`src/rtl/alu_shift_pkg.sv`:
```
// Shared types and constants for the ALU result shifter stage.
//   shift_op_t    : 3-bit operation code for one shift step
//   shift_state_t : IDLE / SHIFT / DONE sequencer states
//   FLAG_C/Z/N    : bit positions of carry, zero and negative in the flag word
//   update_flags  : rewrites C/Z/N in a flag word, keeping every other bit
package alu_shift_pkg;

  typedef enum logic [2:0] {
    OP_PASS = 3'b000,
    OP_SHL  = 3'b001,
    OP_SHR  = 3'b010,
    OP_SAR  = 3'b011,
    OP_RCL  = 3'b100,
    OP_RCR  = 3'b101,
    OP_ROL  = 3'b110,
    OP_ROR  = 3'b111
  } shift_op_t;

  typedef enum logic [1:0] {
    IDLE  = 2'd0,
    SHIFT = 2'd1,
    DONE  = 2'd2
  } shift_state_t;

  localparam int FLAG_C = 0;
  localparam int FLAG_Z = 1;
  localparam int FLAG_N = 2;

  function automatic logic [15:0] update_flags(input logic [15:0] flags,
                                               input logic        c,
                                               input logic        z,
                                               input logic        n);
    logic [15:0] r;
    r         = flags;
    r[FLAG_C] = c;
    r[FLAG_Z] = z;
    r[FLAG_N] = n;
    return r;
  endfunction

endpackage

```
`src/rtl/alu_shift_step.sv`:
```
// Combinational single-bit shift step.
// Configuration macro: ALU_SHIFT_ROTATE_EN enables the rotate ops
// (RCL/RCR/ROL/ROR); without it those codes leave q and co untouched.
// Ports:
//   op      in  shift_op_t : operation to apply
//   q       in  WIDTH      : current register contents
//   co      in  1          : current carry
//   q_next  out WIDTH      : contents after one step
//   co_next out 1          : carry after one step
module alu_shift_step
  import alu_shift_pkg::*;
#(
  parameter int WIDTH = 16
) (
  input  shift_op_t        op,
  input  logic [WIDTH-1:0] q,
  input  logic             co,
  output logic [WIDTH-1:0] q_next,
  output logic             co_next
);

  always_comb begin
    q_next  = q;
    co_next = co;
    case (op)
      OP_SHL: begin
        co_next = q[WIDTH-1];
        q_next  = {q[WIDTH-2:0], 1'b0};
      end
      OP_SHR: begin
        co_next = q[0];
        q_next  = {1'b0, q[WIDTH-1:1]};
      end
      OP_SAR: begin
        co_next = q[0];
        q_next  = {q[WIDTH-1], q[WIDTH-1:1]};
      end
`ifdef ALU_SHIFT_ROTATE_EN
      // Rotate through carry: a WIDTH+1 bit ring made of {co, q}.
      OP_RCL: begin
        co_next = q[WIDTH-1];
        q_next  = {q[WIDTH-2:0], co};
      end
      OP_RCR: begin
        co_next = q[0];
        q_next  = {co, q[WIDTH-1:1]};
      end
      OP_ROL: begin
        co_next = q[WIDTH-1];
        q_next  = {q[WIDTH-2:0], q[WIDTH-1]};
      end
      OP_ROR: begin
        co_next = q[0];
        q_next  = {q[0], q[WIDTH-1:1]};
      end
`endif
      default: begin
        q_next  = q;
        co_next = co;
      end
    endcase
  end

endmodule

```
`src/rtl/alu_shift_unit.sv`:
```
// Result shifter stage behind the 16-bit ALU. Latches the ALU result and
// flag word on LDSR, then on start shifts one bit per clock for amt cycles
// and rewrites C/Z/N from the final result.
// Configuration macro: ALU_SHIFT_ROTATE_EN (rotate ops; see alu_shift_step).
// Handshake: start is sampled only in IDLE; busy is high while shifting;
// done pulses for exactly one cycle when the result and flags are final.
// start/LDSR/op/amt are ignored while busy or done; nothing is queued.
// Ports:
//   clk, rst  : clock, synchronous active-high reset
//   F         : ALU result bus          flag_in  : ALU flag word
//   LDSR      : load strobe (wins over start)
//   start/op/amt : operation request
//   Q, CO     : shift register and carry
//   flag_out  : latched flags with C/Z/N updated
//   busy/done : status; state : sequencer state for observation
module alu_shift_unit
  import alu_shift_pkg::*;
#(
  parameter int WIDTH = 16,
  parameter int CNT_W = 4
) (
  input  logic             clk,
  input  logic             rst,
  input  logic [WIDTH-1:0] F,
  input  logic [15:0]      flag_in,
  input  logic             LDSR,
  input  logic             start,
  input  logic [2:0]       op,
  input  logic [CNT_W-1:0] amt,
  output logic [WIDTH-1:0] Q,
  output logic             CO,
  output logic [15:0]      flag_out,
  output logic             busy,
  output logic             done,
  output shift_state_t     state
);

  shift_state_t     state_next;
  shift_op_t        op_r;
  logic [CNT_W-1:0] cnt;
  logic [WIDTH-1:0] step_q;
  logic             step_co;

  alu_shift_step #(.WIDTH(WIDTH)) u_step (
    .op      (op_r),
    .q       (Q),
    .co      (CO),
    .q_next  (step_q),
    .co_next (step_co)
  );

  always_ff @(posedge clk) begin
    if (rst) state <= IDLE;
    else     state <= state_next;
  end

  always_comb begin
    state_next = state;
    case (state)
      IDLE: begin
        if (!LDSR && start) state_next = (amt != '0) ? SHIFT : DONE;
      end
      SHIFT: begin
        // The last step and the move to DONE share one edge.
        if (cnt == CNT_W'(1)) state_next = DONE;
      end
      DONE:    state_next = IDLE;
      default: state_next = IDLE;
    endcase
  end

  always_ff @(posedge clk) begin
    if (rst) begin
      Q        <= '0;
      CO       <= 1'b0;
      flag_out <= '0;
      cnt      <= '0;
      op_r     <= OP_PASS;
    end else begin
      case (state)
        IDLE: begin
          if (LDSR) begin
            Q        <= F;
            flag_out <= flag_in;
            CO       <= flag_in[FLAG_C];
          end else if (start) begin
            if (amt != '0) begin
              op_r <= shift_op_t'(op);
              cnt  <= amt;
            end else begin
              // Zero-length operation: Q/CO stay, flags still recomputed.
              flag_out <= update_flags(flag_out, CO, Q == '0, Q[WIDTH-1]);
            end
          end
        end
        SHIFT: begin
          Q   <= step_q;
          CO  <= step_co;
          cnt <= cnt - CNT_W'(1);
          if (cnt == CNT_W'(1))
            flag_out <= update_flags(flag_out, step_co, step_q == '0,
                                     step_q[WIDTH-1]);
        end
        default: begin
        end
      endcase
    end
  end

  assign busy = (state == SHIFT);
  assign done = (state == DONE);

endmodule
```
`config.mk`:
```
export PLATFORM = ihp-sg13g2
export DESIGN_NAME = alu_shift_unit
export DESIGN_NICKNAME = d
export VERILOG_FILES = /design/src/rtl/alu_shift_pkg.sv /design/src/rtl/alu_shift_step.sv /design/src/rtl/alu_shift_unit.sv
export SDC_FILE = /design/constraint.sdc
export NUM_CORES = 1
export LEC_CHECK = 0
export BUFFER_PORTS_ARGS = -buffer_cell sg13g2_buf_4
export CORE_AREA = 18 18 113 116
export CTS_CLUSTER_DIAMETER = 150
export DETAILED_ROUTE_END_ITERATION = 8
export DIE_AREA = 0 0 131 134
export GPL_ROUTABILITY_DRIVEN = 0
export PLACE_DENSITY = 0.8
export SYNTH_ARGS = -nofsm -noshare
export SYNTH_HDL_FRONTEND = slang
export SYNTH_SLANG_ARGS = --single-unit
export TNS_END_PERCENT = 1
```
`constraint.sdc`:
```
create_clock -name clk -period 1.4 [get_ports clk]
set_clock_uncertainty 0.05 [all_clocks]
set_input_delay 0.07 -clock clk [delete_from_list [all_inputs] [get_ports clk]]
set_output_delay 0.07 -clock clk [all_outputs]
set_load 0.02 [all_outputs]
```
==> results of run 1 <==
[worst reg2reg max path, stage by stage, from the launching register on]
cell,delay [ns]
dfrbpq_1,0.24
buf_2,0.15
nor2b_1,0.07
a22oi_1,0.15
nand4_1,0.15
nor4_2,0.16
nand4_1,0.14
a21oi_1,0.09
[sequential cells by signal (all words and copies together), names as in the netlist]
name and flops:
Q 16, flag_out 16, cnt 4, op_r 3, state 2, CO 1
[Yosys cell counts, drive strengths merged]
cell type | instances | area [µm²]
and2 | 4 | 36.3
nor2b | 16 | 152
a221oi | 5 | 72.6
tiehi | 1 | 7.26
nand4 | 4 | 43.5
nand3 | 4 | 36.3
inv | 13 | 72.6
o21ai | 21 | 191
a22oi | 18 | 195
or2 | 3 | 27.2
nor2 | 36 | 265
dlygate4sd2 | 1 | 14.5
dfrbpq | 42 | 2060
nand2b | 13 | 123
and4 | 1 | 14.5
a21o | 2 | 25.4
buf | 17 | 163
a21oi | 35 | 328
and3 | 4 | 50.8
or3 | 1 | 14.5
nand2 | 49 | 356
nor3 | 16 | 145
mux2 | 10 | 181
nor4 | 8 | 120
[final cells by class]
class / instances / area share [%]
timing repair buffer: 127 / 25.2
multi-input combinational: 250 / 35.8
clock inverter: 6 / 0.490
inverter: 13 / 1.09
tie: 42 / 4.58
clock buffer: 9 / 1.96
sequential: 42 / 30.9
[logic make-up after synthesis]
family | after synthesis | synth area share [%]
compound gates | 81 | 17.3
buf+inv | 31 | 5.34
flops | 42 | 43.8
mux | 10 | 3.87
other cells | 1 | 0.155
simple gates | 159 | 29.5
[per-layer routing]
metal   wire (µm)  part of all wire (%)  vias up
Metal1          -                     -     1441
Metal2       6260                    53     1258
Metal3       4600                    39      132
Metal4        819                   7.0        2
Metal5         41                  0.35        -
[power by group through the flow]
stage               clock network [mW]  logic (mW)  registers (mW)
global placement                     0       0.608            1.84
detailed placement                   0       0.620            1.84
CTS                              0.552       0.656            1.82
global route                     0.604       0.721            1.83
floorplan                            0       0.324            1.86
finish                           0.536       0.662            1.82
[what timing repair did]
item	CTS	global route
hold buffers	19	0
gates resized for setup	0	5
hold endpoints to repair	20	0
endpoints found under the setup margin	0	3
setup buffers	0	0
[path summary, 6_finish.rpt]
| path | to | slack (ns) | startpoint |
|---|---|---|---|
| min | cnt[0] | 0.03 | amt[0] |
| max reg2reg | flag_out[1] | 0.08 | op_r[2] |
| max | flag_out[1] | 0.08 | op_r[2] |
| min reg2reg | flag_out[7] | 0.25 | flag_out[7] |
[stage by stage]
stage / instance area [µm²] / setup TNS [ns] / cells / hold WS, ns
detailed placement: 6170 / 0 / 455 / 0.174
CTS: 6650 / 0 / 489 / 0.0308
floorplan: 4990 / 0 / 365 / 0.126
global route: 6660 / -0.0263 / 489 / 0.0289
finish: 6660 / 0 / 489 / 0.0331
global placement: 6170 / 0 / 455 / 0.172
==> results by group, run 1 <==
GRT
  • Metal3 usage: 12.9%
  • Largest net degree at the start of global routing: 9
  • GRT Metal4 Usage: 0.634%
  • Global Route Usage Sum: 9.39%
  • Number of global-route vias before repair: 2802
  • GR peak layer: Metal2
  • Initial antenna violation count: 0
  • Metal2 Resource Use GR: 26.1%
  • Grt ovf: 0
  • Global-route wire length before repair: 18300 µm

Critical path
  • Worst path top cell family by delay: simple AND/OR/NAND/NOR gates
  • Crit path largest cell delay: 0.24 ns
  • Stages on worst setup path: 7
  • Worst Path Required: 1.46 ns
  • FF-to-FF path depth: 7
  • Slowest-stage cell, CP: dfrbpq_1
  • Critical-path maximum fanout: 7
  • Most used cell, CP: nand4_1
  • Worst path cell trace: buf_2 > nor2b_1 > a22oi_1 > nand4_1 > nor4_2 > nand4_1 > a21oi_1
  • Critical path class: flop to flop
  • Buf/Inv on CP: 1
  • Startpoint types: flop
  • Crit path DAT: 1.38 ns
  • CP Capture Type: flop

STA
  • Slew Viols, Final: 0
  • Final hold vios: 0
  • Slew of the pin with the lowest slew margin: 0.336 ns
  • Final worst slack: 0.0772 ns
  • RSZ-0062 raised after global routing: true
  • Final Critical Period: 1.32 ns
  • Finish-stage setup viols: 0
  • Crit share post-route: 94.5%
  • Max-fanout violation count: 0
  • Fmax: 756 MHz
  • Slew headroom: 86.6%

Clocking
  • Worst-path clk slew: 0.05 ns
  • Root buffer cell: buf_4
  • Clock Latency Late Sink: 0.23 ns
  • H-tree Lvls: 3
  • Num CTS Buffers: 9
  • CTS tree: done
  • Max clock buf depth: 2
  • CTS sink count: 42

Detailed routing
  • Routed WL per cell: 24.0 µm
  • Routed via count: 2833
  • DRT antenna net count: 0
  • 1st-pass router iterations: 4
  • Final WL: 11700 µm
  • DRT iter0 DRCs: 256
  • DRC: 0
  • Via density: 5.79

Synth
  • #FFs+latches synth: 42
  • Cells after Synth: 324
  • Post-Syn Area: 4690 µm²
  • Syn_area_per_cell: 14.5 µm²
  • Library cells used by synthesis: 32
  • Post-synthesis sequential area ratio: 43.8%
  • Synth warn: 1

Pwr
  • Cell-internal power: 2.32 mW
  • Sw Share: 23.2%
  • Comb power frac: 21.9%
  • Net switching power: 701 µW
  • Max VDD drop: 6.13 mV
  • Clock share of power: 17.8%
  • Leak: 187 nW
  • Register share of total power: 60.3%
  • Power density over the cells: 454 nW/µm²
  • Total Power: 3.02 mW

Final layout
  • Post-layout util: 74.5%
  • Most common cell after layout, fill and taps aside: buf_4
  • Register area: 2060 µm²
  • Fraction of layout cells with a size suffix above 1: 21.7%
  • Multi-input logic area: 2380 µm²
  • Layout filler cell count: 433
  • Layout area overhead: 41.9%
  • Fin nets: 528
  • Ant diodes: 0
  • Most frequent cells in the layout: buf_4, nand2_1, tiehi

Floorplan
  • Starting Density: 52.5%
  • Die height: 134 µm
  • Die width: 131 µm
  • Tap Cells: 0
  • Std cell rows: 25
  • Num ports: 80
  • Die area: 17600 µm²
  • Core area: 8940 µm²

Place
  • Post-Place Setup Slack: 0.0744 ns
  • DP Wirelength: 9260 µm
  • I/O Buffers: 79

Worst hold path
  • Hold depth: 3
  • HP Class: primary input to flop

Run
  • Max-cap violations: 0

Status
  • Outcome: finished clean
(Power assumes the default switching activity.)
==> run 2, diff against run 1 <==
CORE_AREA = 18 18 96 137   (was 18 18 113 116)
DIE_AREA = 0 0 114 155   (was 0 0 131 134)
REMOVE_ABC_BUFFERS = 1   (was not set)
==> results by group, run 2 (synthesis results as in run 1) <==
Pwr
  • Leak: 201 nW (+7.5%)
  • Power density over the cells: 453 nW/µm² (-0.12%)
  • Total Power: 3.02 mW (+0.10%)
  • Max VDD drop: 5.12 mV (-17%)

GRT
  • Largest net degree at the start of global routing: 9 (unchanged)
  • Grt ovf: 0 (unchanged)
  • Number of global-route vias before repair: 2761 (-1.5%)
  • Global Route Usage Sum: 9.71% (+0.32 points)
  • Initial antenna violation count: 0 (unchanged)
  • Global-route wire length before repair: 18800 µm (+2.3%)

Critical path
  • Slowest-stage cell, CP: dlygate4sd3_1
  • Crit path largest cell delay: 0.36 ns (+0.12 ns)
  • Critical-path maximum fanout: 5 (-2)
  • Startpoint types: primary input
  • CP startpoint: amt[0]
  • Critical path class: primary input to flop
  • Worst path cell trace: dlygate4sd3_1 > buf_4 > nor4_2 > a21oi_2 > or3_2 > nor4_2 > nand4_1 > a21oi_1
  • Reg2reg start: op_r[1]
  • Worst Path Required: 1.46 ns (about the same)
  • CP Capture Type: flop
  • Most used cell, CP: nor4_2
  • Buf/Inv on CP: 2 (+1)
  • Crit path DAT: 1.39 ns (about the same)
  • Worst path top cell family by delay: simple AND/OR/NAND/NOR gates

Clocking
  • H-tree Lvls: 3 (unchanged)
  • Worst-path clk slew: 0.05 ns (about the same)
  • Max clock buf depth: 2 (unchanged)
  • Clock Latency Late Sink: 0.23 ns (about the same)
  • Num CTS Buffers: 9 (unchanged)
  • Root buffer cell: buf_4
  • CTS sink count: 42 (unchanged)
  • CTS tree: done

Detailed routing
  • 1st-pass router iterations: 4 (unchanged)
  • Top layer in use: Metal4
  • DRT iter0 DRCs: 208 (-19%)
  • DRC: 0 (unchanged)
  • Routed via count: 2847 (+0.49%)
  • WL Metal3: 4360 µm (-5.2%)
  • Final WL: 12000 µm (+2.3%)
  • Wire length on Metal4: 955 µm (+17%)
  • Wl on Metal2: 6670 µm (+6.7%)
  • Via density: 5.80 (about the same)
  • Routed WL per cell: 24.4 µm (+1.9%)
  • DRT antenna net count: 0 (unchanged)

STA
  • Slew of the pin with the lowest slew margin: 0.300 ns (-0.0357 ns)
  • RSZ-0062 raised after global routing: false
  • Max-fanout violation count: 0 (unchanged)
  • Crit share post-route: 95.0% (+0.48 points)
  • Slew Viols, Final: 0 (unchanged)
  • Final worst slack: 0.0705 ns (-0.00675 ns)
  • Fmax: 752 MHz (-0.51%)
  • Final hold vios: 0 (unchanged)
  • Final Critical Period: 1.33 ns (+0.00675 ns)
  • Slew headroom: 88.0% (+1.4 points)
  • Finish-stage setup viols: 0 (unchanged)

Place
  • Placed Instance Area: 6190 µm² (+0.29%)
  • I/O Buffers: 79 (unchanged)
  • Post-Place Setup Slack: 0.108 ns (+0.0336 ns)
  • Placed cell count: 457 (+0.44%)
  • DP Wirelength: 9380 µm (+1.3%)

Worst hold path
  • HP Start: F[6]
  • HP Class: primary input to flop

Floorplan
  • Tap Cells: 0 (unchanged)
  • Std cell rows: 31 (+24%)
  • Num ports: 80 (unchanged)
  • Die area: 17700 µm² (+0.66%)
  • Die width: 114 µm (-13%)
  • Core area: 9110 µm² (+2.0%)
  • Die height: 155 µm (+16%)
  • Starting Density: 51.5% (-1.0 points)

Status
  • Outcome: finished clean

Final layout
  • Final instance area: 6670 µm² (+0.22%)
  • Cell Count, Final, Fillers Out: 491 (+0.41%)
  • Largest regs: Q x16, flag_out x16, cnt x4
  • Layout area overhead: 42.2%
  • Fin nets: 530 (+0.38%)
  • Most common cell after layout, fill and taps aside: buf_4
  • Ant diodes: 0 (unchanged)
  • Most frequent cells in the layout: buf_4, nand2_1, dfrbpq_1, tiehi, nor2_1
  • Fraction of layout cells with a size suffix above 1: 21.4% (-0.29 points)

Run
  • Max-cap violations: 0 (unchanged)
[run 2: power by group]
| group | total (mW) | switching [mW] | internal [mW] |
|---|---|---|---|
| registers | 1.82 | 0.0798 | 1.74 |
| clock network | 0.529 | 0.280 | 0.249 |
| logic | 0.672 | 0.343 | 0.329 |
[run 2: routing by layer]
layer   GRT usage [%]  up-vias
Metal4          0.580        0
Metal1              -     1447
Metal2           27.3     1266
Metal3           12.5      134
Metal5              0        -
[run 2: path summary, 6_finish.rpt]
path,end,slack [ns],cells after the start
max,flag_out[1],0.07,8
min,Q[6],0.05,5
max reg2reg,flag_out[1],0.08,6
min reg2reg,flag_out[4],0.26,2
[run 2: stage by stage]
step	utilization (%)	hold slack (ns)	setup TNS, ns
final	73.2	0.0518	0
after global routing	73.2	0.0458	0
after CTS	73.2	0.0267	0
after detailed placement	68.0	0.186	0
after global placement	68.0	0.183	0
after floorplan	-	0.0727	-0.602
[run 2: area by class of cell]
cell class | count | area, µm²
fillers | 426 | 2440
multi-input cells | 250 | 2390
flip-flops and latches | 42 | 2060
repair buffers | 129 | 1690
tie cells | 42 | 305
clock buffers | 9 | 131
inverters | 13 | 72.6
clock inverters | 6 | 32.7
[run 2: repair_timing]
item                                    in CTS  in global routing
gates resized for setup                      0                  2
setup buffers                                0                  0
hold endpoints to repair                    18                  0
hold buffers                                19                  0
endpoints found under the setup margin       0                  2
[run 2: tightest hold or removal path, stage by stage]
cell,delay [ns]
buf_4,0.06
nand2_1,0.03
o21ai_1,0.04
nand2_1,0.04
a21oi_1,0.06
==> run 3, diff against run 2 <==
CORE_AREA = 18 18 106 152   (was 18 18 96 137)
DIE_AREA = 0 0 124 170   (was 0 0 114 155)
PLACE_DENSITY = not set   (was 0.8)
==> results by group, run 3 (synthesis results as in run 1) <==
Status
  • Outcome: finished clean

STA
  • Final Critical Period: 1.34 ns (+0.00934 ns)
  • Setup TNS: 0 ns (unchanged)
  • Final hold vios: 0 (unchanged)
  • Final worst slack: 0.0611 ns (-0.00934 ns)
  • Slew of the pin with the lowest slew margin: 0.292 ns (-0.00793 ns)
  • Crit share post-route: 95.6% (+0.67 points)
  • Fmax: 747 MHz (-0.70%)
  • Slew Viols, Final: 0 (unchanged)
  • RSZ-0062 raised after global routing: false
  • Slew headroom: 88.3% (+0.32 points)
  • Max-fanout violation count: 0 (unchanged)
  • Finish-stage setup viols: 0 (unchanged)

Floorplan
  • Num ports: 80 (unchanged)
  • Die area: 21100 µm² (+19%)
  • Tap Cells: 0 (unchanged)
  • Die height: 170 µm (+9.7%)
  • Starting Density: 40.6% (-11 points)
  • Core area: 11600 µm² (+27%)
  • Std cell rows: 35 (+13%)
  • Die width: 124 µm (+8.8%)

Detailed routing
  • 1st-pass router iterations: 4 (unchanged)
  • DRT iter0 DRCs: 238 (+14%)
  • Final WL: 11700 µm (-2.1%)
  • DRT antenna net count: 0 (unchanged)
  • Routed WL per cell: 23.9 µm (-2.1%)
  • Via density: 5.49 (-5.4%)
  • Routed via count: 2694 (-5.4%)
  • DRC: 0 (unchanged)

Critical path
  • Crit path largest cell delay: 0.37 ns (about the same)
  • Critical-path maximum fanout: 5 (unchanged)
  • Worst path cell trace: dlygate4sd3_1 > buf_4 > nor4_2 > a21oi_2 > or3_2 > nor4_2 > nand4_1 > a21oi_1
  • Most used cell, CP: nor4_2
  • Worst Path Required: 1.46 ns (about the same)
  • CP Capture Type: flop
  • Slowest-stage cell, CP: dlygate4sd3_1
  • Startpoint types: primary input
  • Crit path DAT: 1.40 ns (about the same)
  • Critical path class: primary input to flop
  • FF-to-FF path depth: 7 (+1)

Run
  • Max-cap violations: 0 (unchanged)

Final layout
  • Largest regs: Q x16, flag_out x16, cnt x4
  • Fin nets: 530 (unchanged)
  • Final instance area: 6670 µm² (unchanged)
  • Post-layout util: 57.7% (-15 points)
  • Most common cell after layout, fill and taps aside: buf_4
  • Fraction of layout cells with a size suffix above 1: 21.2% (-0.20 points)
  • Ant diodes: 0 (unchanged)
  • Most frequent cells in the layout: buf_4, nand2_1, dfrbpq_1, tiehi, nor2_1
  • Layout area overhead: 42.2% (unchanged)

Clocking
  • CTS tree: done
  • Root buffer cell: buf_4
  • Worst-path clk slew: 0.05 ns (about the same)
  • Clock Latency Late Sink: 0.24 ns (about the same)
  • CTS sink count: 42 (unchanged)
  • Max clock buf depth: 2 (unchanged)
  • H-tree Lvls: 3 (unchanged)
  • Num CTS Buffers: 9 (unchanged)

GRT
  • Largest net degree at the start of global routing: 9 (unchanged)
  • Number of global-route vias before repair: 2703 (-2.1%)
  • Global Route Usage Sum: 7.90% (-1.8 points)
  • Global-route wire length before repair: 18200 µm (-3.2%)
  • Grt ovf: 0 (unchanged)
  • Initial antenna violation count: 0 (unchanged)

Worst hold path
  • HP Class: primary input to flop
  • Hold depth: 5 (unchanged)

Pwr
  • Leak: 345 nW (+72%)
  • Total Power: 3.02 mW (about the same)
  • Power density over the cells: 453 nW/µm² (about the same)
  • Max VDD drop: 5.11 mV (-0.22%)

Place
  • Post-Place Setup Slack: 0.143 ns (+0.0353 ns)
  • I/O Buffers: 79 (unchanged)
  • DP Wirelength: 9360 µm (-0.23%)
  • Placed Instance Area: 6190 µm² (about the same)
==> run 3: final timing paths <==
check | startpoint | endpoint | slack, ns
worst max-delay path | amt[0] | flag_out[1] | 0.06
worst max register to register | op_r[1] | flag_out[1] | 0.11
worst min register to register | flag_out[10] | flag_out[10] | 0.25
worst min-delay path | F[6] | Q[6] | 0.04
==> run 3: final cells by class <==
type,instances,area (µm²)
clock inverter,6,32.7
clock buffer,9,131
inverter,13,72.6
multi-input combinational,250,2380
tie,42,305
fill,659,4880
timing repair buffer,129,1700
sequential,42,2060
==> run 3: per-layer routing <==
metal / routed length [µm] / track usage, % / vias to the layer above
Metal1: - / - / 1453
Metal2: 6340 / 22.2 / 1142
Metal3: 4620 / 10.6 / 94
Metal4: 749 / 0.496 / 5
Metal5: 29 / 0 / -
==> run 3: repair_timing <==
item / CTS / global route
setup endpoints to repair: 0 / 1
gates resized for setup: 0 / 1
setup buffers: 0 / 1
hold endpoints to repair: 18 / 0
hold buffers: 19 / 0
==> run 3: per-stage QoR <==
| stage | std cells | hold WS (ns) |
|---|---|---|
| final | 491 | 0.0429 |
| after global routing | 491 | 0.0350 |
| after CTS | 490 | 0.0204 |
| after detailed placement | 456 | 0.188 |
| after global placement | 456 | 0.187 |
| after floorplan | 347 | 0.0727 |
==> run 3: power by group <==
part | total [mW] | switching (mW) | internal [mW]
clock network | 0.540 | 0.291 | 0.249
registers | 1.82 | 0.0779 | 1.74
logic | 0.663 | 0.334 | 0.329
==> run 3: worst max-delay path: cells and delay by family <==
family                 cells  cell delay, ns
AOI/OAI and AO/OA          2            0.19
and+or+nand+nor            4            0.68
buffers and inverters      2            0.46
